## config.mk

```make
export PLATFORM = asap7
export DESIGN_NAME = dht_sensor_ctrl
export DESIGN_NICKNAME = d
export VERILOG_FILES = /design/src/rtl/dht_pkg.sv /design/src/rtl/dht_us_tick.sv /design/src/rtl/dht_sensor_ctrl.sv
export SDC_FILE = /design/constraint.sdc
export NUM_CORES = 1
export LEC_CHECK = 0
export ABC_AREA = 1
export BUFFER_PORTS_ARGS = -buffer_cell BUFx2_ASAP7_75t_R
export CAP_MARGIN = 20
export CORE_ASPECT_RATIO = 0.75
export CORE_MARGIN = 1
export CORE_UTILIZATION = 40
export CORNER = WC
export DETAILED_ROUTE_END_ITERATION = 10
export GPL_ROUTABILITY_DRIVEN = 0
export HOLD_SLACK_MARGIN = 12.0
export PLACE_DENSITY = 0.64
export SYNTH_ARGS = -nofsm -noshare
export SYNTH_HDL_FRONTEND = slang
export SYNTH_SLANG_ARGS = --single-unit
```

## constraint.sdc

```tcl
# times in ps, capacitances in fF
create_clock -name clk -period 1090 [get_ports clk]
set_input_delay 0 -clock clk [delete_from_list [all_inputs] [get_ports clk]]
set_output_delay 0 -clock clk [all_outputs]
set_load 5 [all_outputs]
```

## src/rtl/dht_pkg.sv

```systemverilog
// Shared types and constants for the DHT11/DHT22 single-wire controller.
package dht_pkg;

  typedef enum logic [3:0] {
    S_IDLE,
    S_START_LOW,
    S_RELEASE,
    S_RESP_LOW,
    S_RESP_HIGH,
    S_BIT_LOW,
    S_BIT_HIGH,
    S_CHECK,
    S_DONE,
    S_ERR
  } state_t;

  typedef enum logic [1:0] {
    ERR_NONE    = 2'd0,
    ERR_NO_RESP = 2'd1,
    ERR_BIT_TO  = 2'd2,
    ERR_CSUM    = 2'd3
  } err_code_t;

  typedef enum logic {
    SENSOR_DHT11 = 1'b0,
    SENSOR_DHT22 = 1'b1
  } sensor_t;

  localparam int unsigned DHT11_START_US = 18000;
  localparam int unsigned DHT22_START_US = 1000;
  localparam int unsigned FRAME_BITS     = 40;

  // Frame is {b0,b1,b2,b3,b4}; b4 must equal the 8-bit sum of the others.
  function automatic logic csum_ok(input logic [39:0] frame);
    logic [7:0] sum;
    sum = frame[39:32] + frame[31:24] + frame[23:16] + frame[15:8];
    return sum == frame[7:0];
  endfunction

endpackage

```

## src/rtl/dht_us_tick.sv

```systemverilog
// Free-running prescaler emitting a one-clock pulse every microsecond.
module dht_us_tick #(
  parameter int unsigned CLK_HZ = 50_000_000
) (
  input  logic clk,
  input  logic rst,
  output logic o_tick
);

  localparam int unsigned DIV = CLK_HZ / 1_000_000;
  localparam int unsigned CW  = (DIV > 1) ? $clog2(DIV) : 1;

  logic [CW-1:0] r_cnt;
  logic          r_tick;

  always_ff @(posedge clk or posedge rst) begin
    if (rst) begin
      r_cnt  <= '0;
      r_tick <= 1'b0;
    end else if (r_cnt == CW'(DIV - 1)) begin
      r_cnt  <= '0;
      r_tick <= 1'b1;
    end else begin
      r_cnt  <= r_cnt + CW'(1);
      r_tick <= 1'b0;
    end
  end

  assign o_tick = r_tick;

endmodule

```

## src/rtl/dht_sensor_ctrl.sv

```systemverilog
// DHT11/DHT22 controller: start pulse, pulse-width frame decode, checksum,
// hold-off and polling. The pad is open-drain: data_oe only ever pulls low.
module dht_sensor_ctrl
  import dht_pkg::*;
#(
  parameter int unsigned CLK_HZ     = 50_000_000,
  parameter int unsigned AUTO_POLL  = 1,
  parameter int unsigned POLL_MS    = 2000,
  parameter int unsigned HOLDOFF_MS = 1000,
  parameter int unsigned TIMEOUT_US = 255,
  parameter int unsigned BIT1_US    = 48
) (
  input  logic        clk,
  input  logic        rst,
  input  logic        sensor_type,
  input  logic        start,
  input  logic        data_in,
  output logic        data_oe,
  output logic        busy,
  output logic        valid,
  output logic        err,
  output logic [1:0]  err_code,
  output logic [15:0] hum_raw,
  output logic [15:0] temp_raw
);

  localparam int unsigned US_W    = 16;
  localparam int unsigned HOLD_US = HOLDOFF_MS * 1000;
  localparam int unsigned HOLD_W  = (HOLD_US > 1) ? $clog2(HOLD_US + 1) : 1;
  localparam int unsigned POLL_US = POLL_MS * 1000;
  localparam int unsigned POLL_W  = (POLL_US > 1) ? $clog2(POLL_US) : 1;

  state_t          r_state;
  logic            r_sync1, r_sync2, r_prev;
  logic            w_rise, w_fall, w_tick, w_go, w_hold_done, w_poll_hit;
  logic            w_timeout, w_bit;
  logic [HOLD_W-1:0] r_hold;
  logic [POLL_W-1:0] r_poll;
  logic [US_W-1:0] r_us, r_start_low;
  logic [39:0]     r_shift;
  logic [5:0]      r_bit_cnt;
  logic            r_pending, r_data_oe, r_busy, r_valid, r_err;
  err_code_t       r_err_code;
  logic [15:0]     r_hum, r_temp;

  // Pad synchroniser; idles high to match the pull-up.
  always_ff @(posedge clk or posedge rst) begin
    if (rst) begin
      r_sync1 <= 1'b1;
      r_sync2 <= 1'b1;
      r_prev  <= 1'b1;
    end else begin
      r_sync1 <= data_in;
      r_sync2 <= r_sync1;
      r_prev  <= r_sync2;
    end
  end

  assign w_rise = r_sync2 & ~r_prev;
  assign w_fall = ~r_sync2 & r_prev;

  dht_us_tick #(.CLK_HZ(CLK_HZ)) u_tick (
    .clk    (clk),
    .rst    (rst),
    .o_tick (w_tick)
  );

  // Hold-off restarts when a transaction finishes; expired out of reset.
  always_ff @(posedge clk or posedge rst) begin
    if (rst) begin
      r_hold <= '0;
    end else if (r_state == S_DONE || r_state == S_ERR) begin
      r_hold <= HOLD_W'(HOLD_US);
    end else if (w_tick && r_hold != '0) begin
      r_hold <= r_hold - HOLD_W'(1);
    end
  end

  assign w_hold_done = (r_hold == '0);
  assign w_go        = (r_state == S_IDLE) && r_pending && w_hold_done;

  // Poll period is measured start-to-start, so it restarts with each start pulse.
  always_ff @(posedge clk or posedge rst) begin
    if (rst) begin
      r_poll <= '0;
    end else if (w_go) begin
      r_poll <= '0;
    end else if (w_tick) begin
      r_poll <= (r_poll == POLL_W'(POLL_US - 1)) ? '0 : r_poll + POLL_W'(1);
    end
  end

  assign w_poll_hit = (AUTO_POLL != 0) && w_tick && (r_poll == POLL_W'(POLL_US - 1));
  assign w_timeout  = (r_us > US_W'(TIMEOUT_US));
  assign w_bit      = (r_us >= US_W'(BIT1_US));

  always_ff @(posedge clk or posedge rst) begin
    if (rst) begin
      r_state     <= S_IDLE;
      r_pending   <= (AUTO_POLL != 0);
      r_us        <= '0;
      r_start_low <= '0;
      r_shift     <= '0;
      r_bit_cnt   <= '0;
      r_data_oe   <= 1'b0;
      r_busy      <= 1'b0;
      r_valid     <= 1'b0;
      r_err       <= 1'b0;
      r_err_code  <= ERR_NONE;
      r_hum       <= '0;
      r_temp      <= '0;
    end else begin
      r_valid <= 1'b0;
      r_err   <= 1'b0;
      if (start || w_poll_hit) r_pending <= 1'b1;
      if (w_tick && (r_us != '1)) r_us <= r_us + US_W'(1);
      case (r_state)
        S_IDLE: if (w_go) begin
          r_state     <= S_START_LOW;
          r_pending   <= 1'b0;
          r_us        <= '0;
          r_data_oe   <= 1'b1;
          r_busy      <= 1'b1;
          r_start_low <= (sensor_t'(sensor_type) == SENSOR_DHT22) ?
                         US_W'(DHT22_START_US) : US_W'(DHT11_START_US);
          r_shift     <= '0;
          r_bit_cnt   <= '0;
        end
        S_START_LOW: if (r_us >= r_start_low) begin
          r_state   <= S_RELEASE;
          r_us      <= '0;
          r_data_oe <= 1'b0;
        end
        S_RELEASE, S_RESP_LOW, S_RESP_HIGH: begin
          if (r_state == S_RELEASE && w_fall) begin
            r_state <= S_RESP_LOW;
            r_us    <= '0;
          end else if (r_state == S_RESP_LOW && w_rise) begin
            r_state <= S_RESP_HIGH;
            r_us    <= '0;
          end else if (r_state == S_RESP_HIGH && w_fall) begin
            r_state <= S_BIT_LOW;
            r_us    <= '0;
          end else if (w_timeout) begin
            r_state    <= S_ERR;
            r_us       <= '0;
            r_err      <= 1'b1;
            r_err_code <= ERR_NO_RESP;
          end
        end
        S_BIT_LOW: begin
          if (w_rise) begin
            r_state <= S_BIT_HIGH;
            r_us    <= '0;
          end else if (w_timeout) begin
            r_state    <= S_ERR;
            r_us       <= '0;
            r_err      <= 1'b1;
            r_err_code <= ERR_BIT_TO;
          end
        end
        // High time at the falling edge decides the bit value.
        S_BIT_HIGH: begin
          if (w_fall) begin
            r_shift   <= {r_shift[38:0], w_bit};
            r_bit_cnt <= r_bit_cnt + 6'd1;
            r_us      <= '0;
            r_state   <= (r_bit_cnt == 6'(FRAME_BITS - 1)) ? S_CHECK : S_BIT_LOW;
          end else if (w_timeout) begin
            r_state    <= S_ERR;
            r_us       <= '0;
            r_err      <= 1'b1;
            r_err_code <= ERR_BIT_TO;
          end
        end
        S_CHECK: begin
          r_us <= '0;
          if (csum_ok(r_shift)) begin
            r_state <= S_DONE;
            r_valid <= 1'b1;
            r_hum   <= r_shift[39:24];
            r_temp  <= r_shift[23:8];
          end else begin
            r_state    <= S_ERR;
            r_err      <= 1'b1;
            r_err_code <= ERR_CSUM;
          end
        end
        S_DONE, S_ERR: begin
          r_state <= S_IDLE;
          r_busy  <= 1'b0;
          r_us    <= '0;
        end
        default: r_state <= S_IDLE;
      endcase
    end
  end

  assign data_oe  = r_data_oe;
  assign busy     = r_busy;
  assign valid    = r_valid;
  assign err      = r_err;
  assign err_code = r_err_code;
  assign hum_raw  = r_hum;
  assign temp_raw = r_temp;

endmodule

```

==> out/metrics.cfg, run 1 <==
[clock_tree]
cts_setup_buffers = 0
holdBufCountCts = 20
cts_tree = built
htreeDepth = 4
clk_pin_slew_ps = 18
clock_sinks = 159
cts_root_buf = BUFx8
numCtsBuffers = 17
cts.path.max_buffers = 2
clk_latency_ps = 118

[sta]
fin_tns_setup_ps = 0
worst_pin_slew_ps = 281
fin_crit_sh_pct = 91.3
clock_skew_ps = 14.1
grt_setup_unrepaired = no
fmax_mhz = 1000
min_period_ps = 995
slew_violations = 0
slew-limit-headroom_pct = 12.3
setup_viol = 0
hold_viol = 0

[detailed_routing]
wl_m2_mm = 1.12
wirelength_mm = 2.47
drt_iter0_drc = 214
dr_total_vias = 8902
ant_nets = 0
drc = 0
vias_per_cell = 6.66
wl_m3_mm = 1.18
dr_wl_m4_um = 128
routedWlPerCell_um = 1.84
firstDrtPassIters = 4

[setup_path]
r2r_start = r_shift[18]
worstPathMaxFanout = 24
critPathKind = reg2reg
start_kind = flop
required_ps = 1163
arrival_ps = 1068
critPathLaunch = r_shift[18]
critPathCaptureType = flop

[yosys]
synth_xor_area_share_pct = 4.97
netlist_area_um2 = 142
synth_cell_types = 37
synth-seq-area-share_pct = 42.4
syn_avg_cell_area_um2 = 0.143
synth_fa_ha_area_share_pct = 2.10
yosysWarnings = 1
synth_compound_area_share_pct = 19.0
synth_cells = 990
synth_comb_area_leader = simple AND/OR/NAND/NOR gates
synth-simple-area-share_pct = 23.3
synth-seq-cells = 159

[floorplan]
die_y_um = 18.3
ios = 43
rows = 60
start_util_pct = 40.4
dieArea_um2 = 435
coreArea_um2 = 352
die_w_um = 23.8

[finish]
antennaDiodeCount = 0
drive_gt1_share_pct = 18.7
fill_cells = 1772
final_core_util_pct = 45.9
final_common_cell = INVx1
area_growth_pct = 13.8
final_cell_mix = INVx1, DFFASRHQNx1, TIEHIx1
fin_nets = 1224

[placed_design]
hpwl_mm = 1.79
io_buffer_count = 42

[power_and_ir_drop]
p_leak_nw = 1800
p_per_area_nw_per_um2 = 2360
ir_worst_vdd_mv = 1.22

[min_path]
hold_path_class = in2reg
min-delay-start = data_in

[global_routing]
grt_pass1_wl_mm = 4.11
gr-usage-all-layers_pct = 7.13
overflow = 0
grt_max_degree = 74
grt_pass1_vias = 8119

[status]
status = finished, final reports clean

[flow_run]
drv_cap = 0

==> logic make-up (layout without fill, tap and decap cells) <==
group	count (synthesis)	after routing
AOI/OAI and AO/OA	231	231
xor gates and xnor gates	44	44
adders and majority gates	15	15
buffers and inverters	219	288
DFF	159	159
other	1	159
and+or+nand+nor	321	321
==> worst paths after layout <==
kind,endpoint,slack (ps),cells past startpoint
worst min-delay path,r_sync1,20,6
worst max register to register,temp_raw[3],95,15
min in group asynchronous,r_pending,27,7
worst max-delay path,temp_raw[3],95,15
worst min register to register,r_sync2,76,1
max in group asynchronous,r_shift[26],876,8
==> where the power goes <==
group          switching, mW  internal, mW  total, mW
Combinational         0.0766        0.0389      0.117
Sequential            0.0104        0.0980      0.109
Clock                 0.0578        0.0984      0.156
==> critical path: stages, from the launching register on <==
cell and delay (ps):
DFFASRHQNx1 110, INVx1 46, FAx1 72, INVx1 28, FAx1 163, FAx1 101
INVx1 53, NOR3x1 47, OAI21x1 35, XNOR2x2 61, NOR2x1 19, OAI21x1 28
NOR2x2 55, BUFx6f 72, NAND3x1 30, OAI21x1 17
==> per-layer routing <==
| metal | vias to the layer above | part of all wire [%] | track usage (%) |
|---|---|---|---|
| M1 | 3420 | - | - |
| M7 | - | 0 | 0 |
| M3 | 276 | 48 | 13.3 |
| M6 | 0 | 0 | 0 |
| M4 | 31 | 5.2 | 1.62 |
| M5 | 0 | 1.5 | 1.60 |
| M2 | 5175 | 45 | 18.7 |
==> layout make-up <==
cell class	instances	area, um2	area share (%)
clock buffers	23	6.31	3.91
clock inverters	8	0.642	0.397
inverters	185	8.25	5.11
multi-input cells	611	70.1	43.4
flip-flops and latches	159	60.3	37.3
well taps	120	3.50	2.17
tie cells	159	6.95	4.30
repair buffers	72	5.50	3.40
==> state kept, by name (all words and copies together), names as in the netlist, 2 cells and up <==
signal        cells
r_start_low       3
temp_raw         16
err_code          2
r_hold           20
r_poll           21
hum_raw          16
r_state           4
r_shift          40
r_bit_cnt         6
u_tick.r_cnt      6
r_us             16
==> metrics by stage <==
stage | cells | total power [mW] | hold WS (ps) | worst slack [ps] | instance area, um2
5_1_grt | 1337 | 0.397 | 15.4 | 52.4 | 162
6_report | 1337 | 0.382 | 20.3 | 94.8 | 162
4_1_cts | 1337 | 0.385 | 12.4 | 98.6 | 162
3_5_place_dp | 1286 | 0.226 | 7.64 | 109 | 153
3_3_place_gp | 1286 | 0.226 | 6.77 | 110 | 153
2_1_floorplan | 1148 | 0.220 | -18.9 | 116 | 149
==> synthesized netlist by cell type <==
| library cell | number | area, um2 |
|---|---|---|
| AND2x2 | 31 | 2.71 |
| AND3x1 | 36 | 3.15 |
| AND4x1 | 5 | 0.510 |
| AND5x1 | 1 | 0.117 |
| AO21x1 | 35 | 3.06 |
| AO22x1 | 2 | 0.262 |
| AOI211x1 | 1 | 0.175 |
| AOI21x1 | 44 | 5.13 |
| AOI22x1 | 2 | 0.292 |
| BUFx12f | 1 | 0.262 |
| BUFx2 | 17 | 1.24 |
| BUFx3 | 7 | 0.612 |
| BUFx4f | 2 | 0.233 |
| BUFx6f | 7 | 1.02 |
| DFFASRHQNx1 | 159 | 60.3 |
| FAx1 | 14 | 2.86 |
| INVx1 | 179 | 7.83 |
| INVx2 | 6 | 0.350 |
| MAJx2 | 1 | 0.131 |
| NAND2x1 | 83 | 7.26 |
| NAND2x2 | 4 | 0.583 |
| NAND3x1 | 45 | 7.22 |
| NAND3x2 | 2 | 0.583 |
| NOR2x1 | 75 | 6.56 |
| NOR2x2 | 5 | 0.729 |
| NOR3x1 | 8 | 1.28 |
| OA211x2 | 5 | 0.583 |
| OA21x2 | 21 | 2.14 |
| OAI21x1 | 80 | 9.33 |
| OAI22x1 | 41 | 5.98 |
| OR2x2 | 4 | 0.350 |
| OR3x1 | 14 | 1.22 |
| OR4x1 | 6 | 0.612 |
| OR5x1 | 2 | 0.233 |
| TIEHIx1 | 1 | 0.0437 |
| XNOR2x2 | 8 | 1.28 |
| XOR2x2 | 36 | 5.77 |
Note: power is estimated with default switching activity, not from simulation.
==> run 2, diff against run 1 <==
--- a/config.mk
+++ b/config.mk
@@ -5,7 +5,6 @@
 export SDC_FILE = /design/constraint.sdc
 export NUM_CORES = 1
 export LEC_CHECK = 0
-export ABC_AREA = 1
 export BUFFER_PORTS_ARGS = -buffer_cell BUFx2_ASAP7_75t_R
 export CAP_MARGIN = 20
 export CORE_ASPECT_RATIO = 0.75
==> run 2 against run 1 <==
Register-to-register slack better by 67 ps. Worst setup slack improved by 67 ps. First-iteration DRC count up 5.6%. Synthesized cell count is 18% lower. Critical path type unchanged. Largest power group unchanged. Highest routed layer unchanged.
==> out/metrics.cfg, run 2 <==
[detailed_routing]
wirelength_mm = 2.27
dr_total_vias = 8176
ant_nets = 0
vias_per_cell = 7.12
routedWlPerCell_um = 1.98
firstDrtPassIters = 4
drc = 0
drt_iter0_drc = 226

[sta]
setup_viol = 0
holdWs_ps = 20.3
clock_skew_ps = 9.62
slew_violations = 0
grt_setup_unrepaired = no
worst_pin_slew_ps = 275
slew-limit-headroom_pct = 14.1
fin_tns_setup_ps = 0
min_period_ps = 929
hold_viol = 0
fmax_mhz = 1080
fin_crit_sh_pct = 85.2

[setup_path]
path_buf_inv = 4
reg2reg_depth = 13
worstPathMaxFanout = 32
crit_chain = INVx2 -> FAx1 -> INVx1 -> FAx1 -> FAx1 -> INVx1 -> OA211x2 -> OA21x2 -> XNOR2x1 -> OR4x2 -> BUFx2 -> OR4x1 -> OA21x2
required_ps = 1205
critPathSlowestCell = FAx1
r2r_slack_ps = 161
critPathCaptureType = flop
path_delay_family = adder cells
r2r_end = hum_raw[10]
cpMostUsedCell = FAx1
start_kind = flop
critPathKind = reg2reg
critical_path.max_stage_delay_ps = 160
r2r_start = r_shift[18]
arrival_ps = 1044

[finish]
regMostFlops = r_shift
final_cell_mix = DFFASRHQNx1, TIEHIx1, INVx1
fill_cells = 1533
fin_cells = 1149
largest_register_ffs = 40
final_cell_area_um2 = 143
antennaDiodeCount = 0
fin_nets = 1043
drive_gt1_share_pct = 29.0
area_growth_pct = 14.1
final_core_util_pct = 46.4
largestRegisters = r_shift: 40 flops, r_poll: 21 flops, r_hold: 20 flops

[global_routing]
overflow = 0
grt_pass1_vias = 7221
grt_pass1_wl_mm = 3.73
gr-usage-all-layers_pct = 7.34
grt_max_degree = 71

[placed_design]
io_buffer_count = 42
post_dp_cell_area_um2 = 136
hpwl_mm = 1.58
place_inst = 1096

[floorplan]
dieArea_um2 = 388
die_y_um = 17.3
coreArea_um2 = 308
rows = 56
ios = 43
die_w_um = 22.4
start_util_pct = 40.6

[yosys]
synth_cell_types = 37
synth-seq-area-share_pct = 48.2
synth-seq-cells = 159
yosysWarnings = 1
synth_cells = 816
yosysMostFrequentCell = DFFASRHQNx1
async_flop_share_pct = 100
synth_top_area_share_pct = 48.2
synthTopCellsByCount = DFFASRHQNx1, INVx1, OA21x2, OR4x1, AND2x2
synth_ff_type = DFFASRHQNx1
syn_avg_cell_area_um2 = 0.153
ys_top_cells_by_area = DFFASRHQNx1, OA21x2, OR4x1
yosysTopAreaCell = DFFASRHQNx1
netlist_area_um2 = 125

[min_path]
hold_end = r_start_low[8]
worstHoldPathCells = 6
hold_path_class = in2reg
min-delay-start = sensor_type

[clock_tree]
numCtsBuffers = 17
holdBufCountCts = 21
cts.path.max_buffers = 2
cts_tree = built
clk_pin_slew_ps = 23
clock_sinks = 159
clk_latency_ps = 129
cts_setup_buffers = 0
htreeDepth = 4
cts_root_buf = BUFx4

[flow_run]
drv_cap = 0

[power_and_ir_drop]
p_leak_nw = 1660
ir_worst_vdd_mv = 0.728
p_per_area_nw_per_um2 = 1450

[status]
status = finished, final reports clean

run 2: changes by cell type after synthesis, moves of 33 or more:
cell     change
AO22x1      +33
AOI21x1     -35
INVx1       -80
NAND2x1     -57
NAND3x1     -44
NOR2x1      -59
OAI21x1     -56
OR4x1       +43
run 2: final cells by class:
| type | count | area [um2] | share of cell area (%) |
|---|---|---|---|
| clock inverter | 10 | 1.12 | 0.787 |
| tie | 159 | 6.95 | 4.87 |
| inverter | 119 | 5.54 | 3.88 |
| clock buffer | 22 | 4.20 | 2.94 |
| multi-input combinational | 497 | 56.0 | 39.3 |
| sequential | 159 | 60.3 | 42.2 |
| tap | 112 | 3.27 | 2.29 |
| timing repair buffer | 71 | 5.32 | 3.73 |
run 2: how the worst max path moves through the flow:
stage                     start     endpoint  slack (ps)  cells after the start
floorplan                   rst    r_pending         116                      1
global placement    r_shift[18]   r_state[0]         185                     13
detailed placement  r_shift[18]  hum_raw[13]         176                     13
CTS                 r_shift[18]  temp_raw[9]         168                     13
global route        r_shift[18]  hum_raw[10]         132                     13
finish              r_shift[18]  hum_raw[10]         161                     13
run 2: report_power, final:
group | switching [mW] | internal [mW]
Combinational | 0.00646 | 0.00141
Clock | 0.0548 | 0.0660
Sequential | 0.000195 | 0.0762
Total | 0.0614 | 0.144
run 2: per-layer routing:
layer | up-vias | wire (um) | track usage [%]
M4 | 46 | 206 | 1.92
M5 | 0 | 33 | 1.48
M1 | 3015 | - | -
M7 | - | 0 | 0
M2 | 4679 | 1050 | 20.8
M3 | 436 | 987 | 12.3
M6 | 0 | 0 | 0
run 2: metrics by stage:
stage / power (mW) / worst slack, ps
CTS: 0.208 / 168
global placement: 0.0867 / 185
finish: 0.207 / 161
floorplan: 0.0857 / 116
detailed placement: 0.0867 / 176
global route: 0.214 / 132
run 2: kinds of logic (layout without fill, tap and decap cells):
| family | Yosys count | in the layout | share of synthesized area [%] |
|---|---|---|---|
| AND/OR/NAND/NOR | 249 | 249 | 18.9 |
| adder cells (fa/ha/maj) | 15 | 15 | 2.39 |
| buffers and inverters | 159 | 222 | 6.98 |
| XOR/XNOR | 56 | 56 | 7.22 |
| flip-flops | 159 | 159 | 48.2 |
| other | 1 | 159 | 0.0350 |
| AO/OA/AOI/OAI | 177 | 177 | 16.3 |
run 2: worst reg2reg max path: stages, from the launching register on:
cell	delay (ps)
DFFASRHQNx1	93
INVx2	29
FAx1	62
INVx1	27
FAx1	160
FAx1	88
INVx1	28
OA211x2	56
OA21x2	42
XNOR2x1	45
OR4x2	86
BUFx2	85
OR4x1	87
OA21x2	30
==> run 3, diff against run 2 <==
--- a/config.mk
+++ b/config.mk
@@ -5,12 +5,14 @@
 export SDC_FILE = /design/constraint.sdc
 export NUM_CORES = 1
 export LEC_CHECK = 0
+export ABC_AREA = 1
 export BUFFER_PORTS_ARGS = -buffer_cell BUFx2_ASAP7_75t_R
 export CAP_MARGIN = 20
 export CORE_ASPECT_RATIO = 0.75
 export CORE_MARGIN = 1
 export CORE_UTILIZATION = 40
 export CORNER = WC
+export CTS_BUF_LIST = BUFx8_ASAP7_75t_R
 export DETAILED_ROUTE_END_ITERATION = 10
 export GPL_ROUTABILITY_DRIVEN = 0
 export HOLD_SLACK_MARGIN = 12.0
==> run 3 against run 2 <==
Routed wire length grew 7.3%. Die area is 12% higher. Register-to-register slack worse by 63 ps. Non-clock buffer count is 5 lower. Sequential share of layout area is 4.2 points lower. Final area up 11%. Highest routed layer unchanged. Worst setup slack lost 63 ps. Clock power down 17%. Count of clock-buffer cells in the layout decreased by 2.
==> out/metrics.cfg, run 3 (synthesis results as in run 1) <==
[floorplan]
die_y_um = 18.3
coreArea_um2 = 352
ios = 43
die_w_um = 23.8
dieArea_um2 = 435
start_util_pct = 40.4
rows = 60

[power_and_ir_drop]
p_per_area_nw_per_um2 = 2060
p_int_uw = 188
p_leak_nw = 1730
switching_power_uw = 137
p_clk_share_pct = 31.1
sequentialPowerShare_pct = 33.2
switching_share_pct = 41.9
ir_worst_vdd_mv = 0.977
combPwrFrac_pct = 35.7

[global_routing]
grt_pass1_vias = 8065
gr-usage-all-layers_pct = 7.09
grt_max_degree = 74
grt_pass1_wl_mm = 4.08
overflow = 0

[finish]
drive_gt1_share_pct = 18.2
largestRegisters = r_shift: 40 flops, r_poll: 21 flops, r_hold: 20 flops
fin_cells = 1331
fin_nets = 1218
final_core_util_pct = 45.0
regMostFlops = r_shift
final_common_cell = INVx1
final_cell_area_um2 = 158
final_cell_mix = INVx1, DFFASRHQNx1, TIEHIx1
antennaDiodeCount = 0
area_growth_pct = 11.5
largest_register_ffs = 40

[flow_run]
drv_cap = 0

[sta]
setup_viol = 0
slew_violations = 0
hold_viol = 0
fin_tns_setup_ps = 0
holdWs_ps = 16.3
worst_pin_slew_ps = 274
slew-limit-headroom_pct = 14.5
clock_skew_ps = 6.44
fin_crit_sh_pct = 91.0
grt_setup_unrepaired = no
fmax_mhz = 1010
min_period_ps = 992

[setup_path]
critPathCaptureType = flop
critical_path.max_stage_delay_ps = 162
critPathKind = reg2reg
required_ps = 1144
critPathSlowestCell = FAx1
crit_chain = INVx1 -> FAx1 -> INVx1 -> FAx1 -> FAx1 -> INVx1 -> NOR3x1 -> OAI21x1 -> XNOR2x2 -> NOR2x1 -> OAI21x1 -> NOR2x2 -> BUFx6f -> NAND3x1 -> OAI21x1
start_kind = flop
worstPathMaxFanout = 24
r2r_slack_ps = 98
arrival_ps = 1047

[clock_tree]
cts_tree = built
cts_resized = 0
cts.path.max_buffers = 2
htreeDepth = 4
numCtsBuffers = 17
cts_root_buf = BUFx8
clock_sinks = 159
clk_latency_ps = 93
clk_pin_slew_ps = 25

[detailed_routing]
firstDrtPassIters = 3
drc = 0
dr_total_vias = 8913
ant_nets = 0
wirelength_mm = 2.44
vias_per_cell = 6.70
drt_iter0_drc = 204
routedWlPerCell_um = 1.83

[placed_design]
post_dp_cell_area_um2 = 153
hpwl_mm = 1.79
io_buffer_count = 42
place_inst = 1286

[min_path]
hold_path_class = in2async

[status]
status = finished, final reports clean

[run 3: changes by cell type in the layout (fill, tap and decap cells not counted), moves of 28 or more]
cell and delta:
INVx1 +80, NOR2x1 +59, NAND2x1 +57, OAI21x1 +56, NAND3x1 +44, OR4x1 -43
AOI21x1 +35, AO22x1 -33, OAI22x1 +32, OA21x2 -28
[run 3: metal layers]
metal	GRT usage, %	up-vias	wire length, um
M3	13.1	288	1160
M6	0	0	0
M1	-	3408	-
M5	1.41	0	35
M4	1.94	41	129
M7	0	-	0
M2	18.6	5176	1110
[run 3: timing repair]
| action | in CTS | in global routing |
|---|---|---|
| endpoints found under the hold margin | 62 | 0 |
| hold buffers | 14 | 0 |
| setup buffers | 0 | 0 |
[run 3: path summary, 6_finish.rpt]
path,startpoint,end,cells past startpoint
max in group asynchronous,rst,r_shift[26],5
worst max-delay path,r_shift[18],temp_raw[3],15
worst min-delay path,rst,r_poll[12],4
min in group clk,sensor_type,r_start_low[10],6
worst min register to register,r_sync1,r_sync2,1
worst max register to register,r_shift[18],temp_raw[3],15
[run 3: critical path, delay by kind of cell, from the launching register on]
family | cells | cell delay (ps)
AOI/OAI and AO/OA | 3 | 80
xor gates and xnor gates | 1 | 61
DFF | 1 | 112
adders and majority gates | 3 | 334
buffers and inverters | 4 | 199
and+or+nand+nor | 4 | 151
[run 3: through the flow]
stage / setup WS [ps] / power, mW
final: 98.0 / 0.326
after global routing: 56.0 / 0.341
after CTS: 104 / 0.329
after detailed placement: 109 / 0.226
after global placement: 110 / 0.226
after floorplan: 116 / 0.220
[run 3: final cells by class]
class	count	area, um2
inverters	185	8.25
clock inverters	11	0.802
tie cells	159	6.95
clock buffers	20	3.50
fillers	1781	193
repair buffers	66	4.96
flip-flops and latches	159	60.3
multi-input cells	611	70.1
well taps	120	3.50
[run 3: power groups by stage]
stage,sequential [mW],clock [mW],combinational (mW)
after floorplan,0.109,0,0.110
after global placement,0.110,0,0.115
after detailed placement,0.110,0,0.116
after CTS,0.108,0.103,0.117
after global routing,0.109,0.108,0.124
final,0.108,0.101,0.116
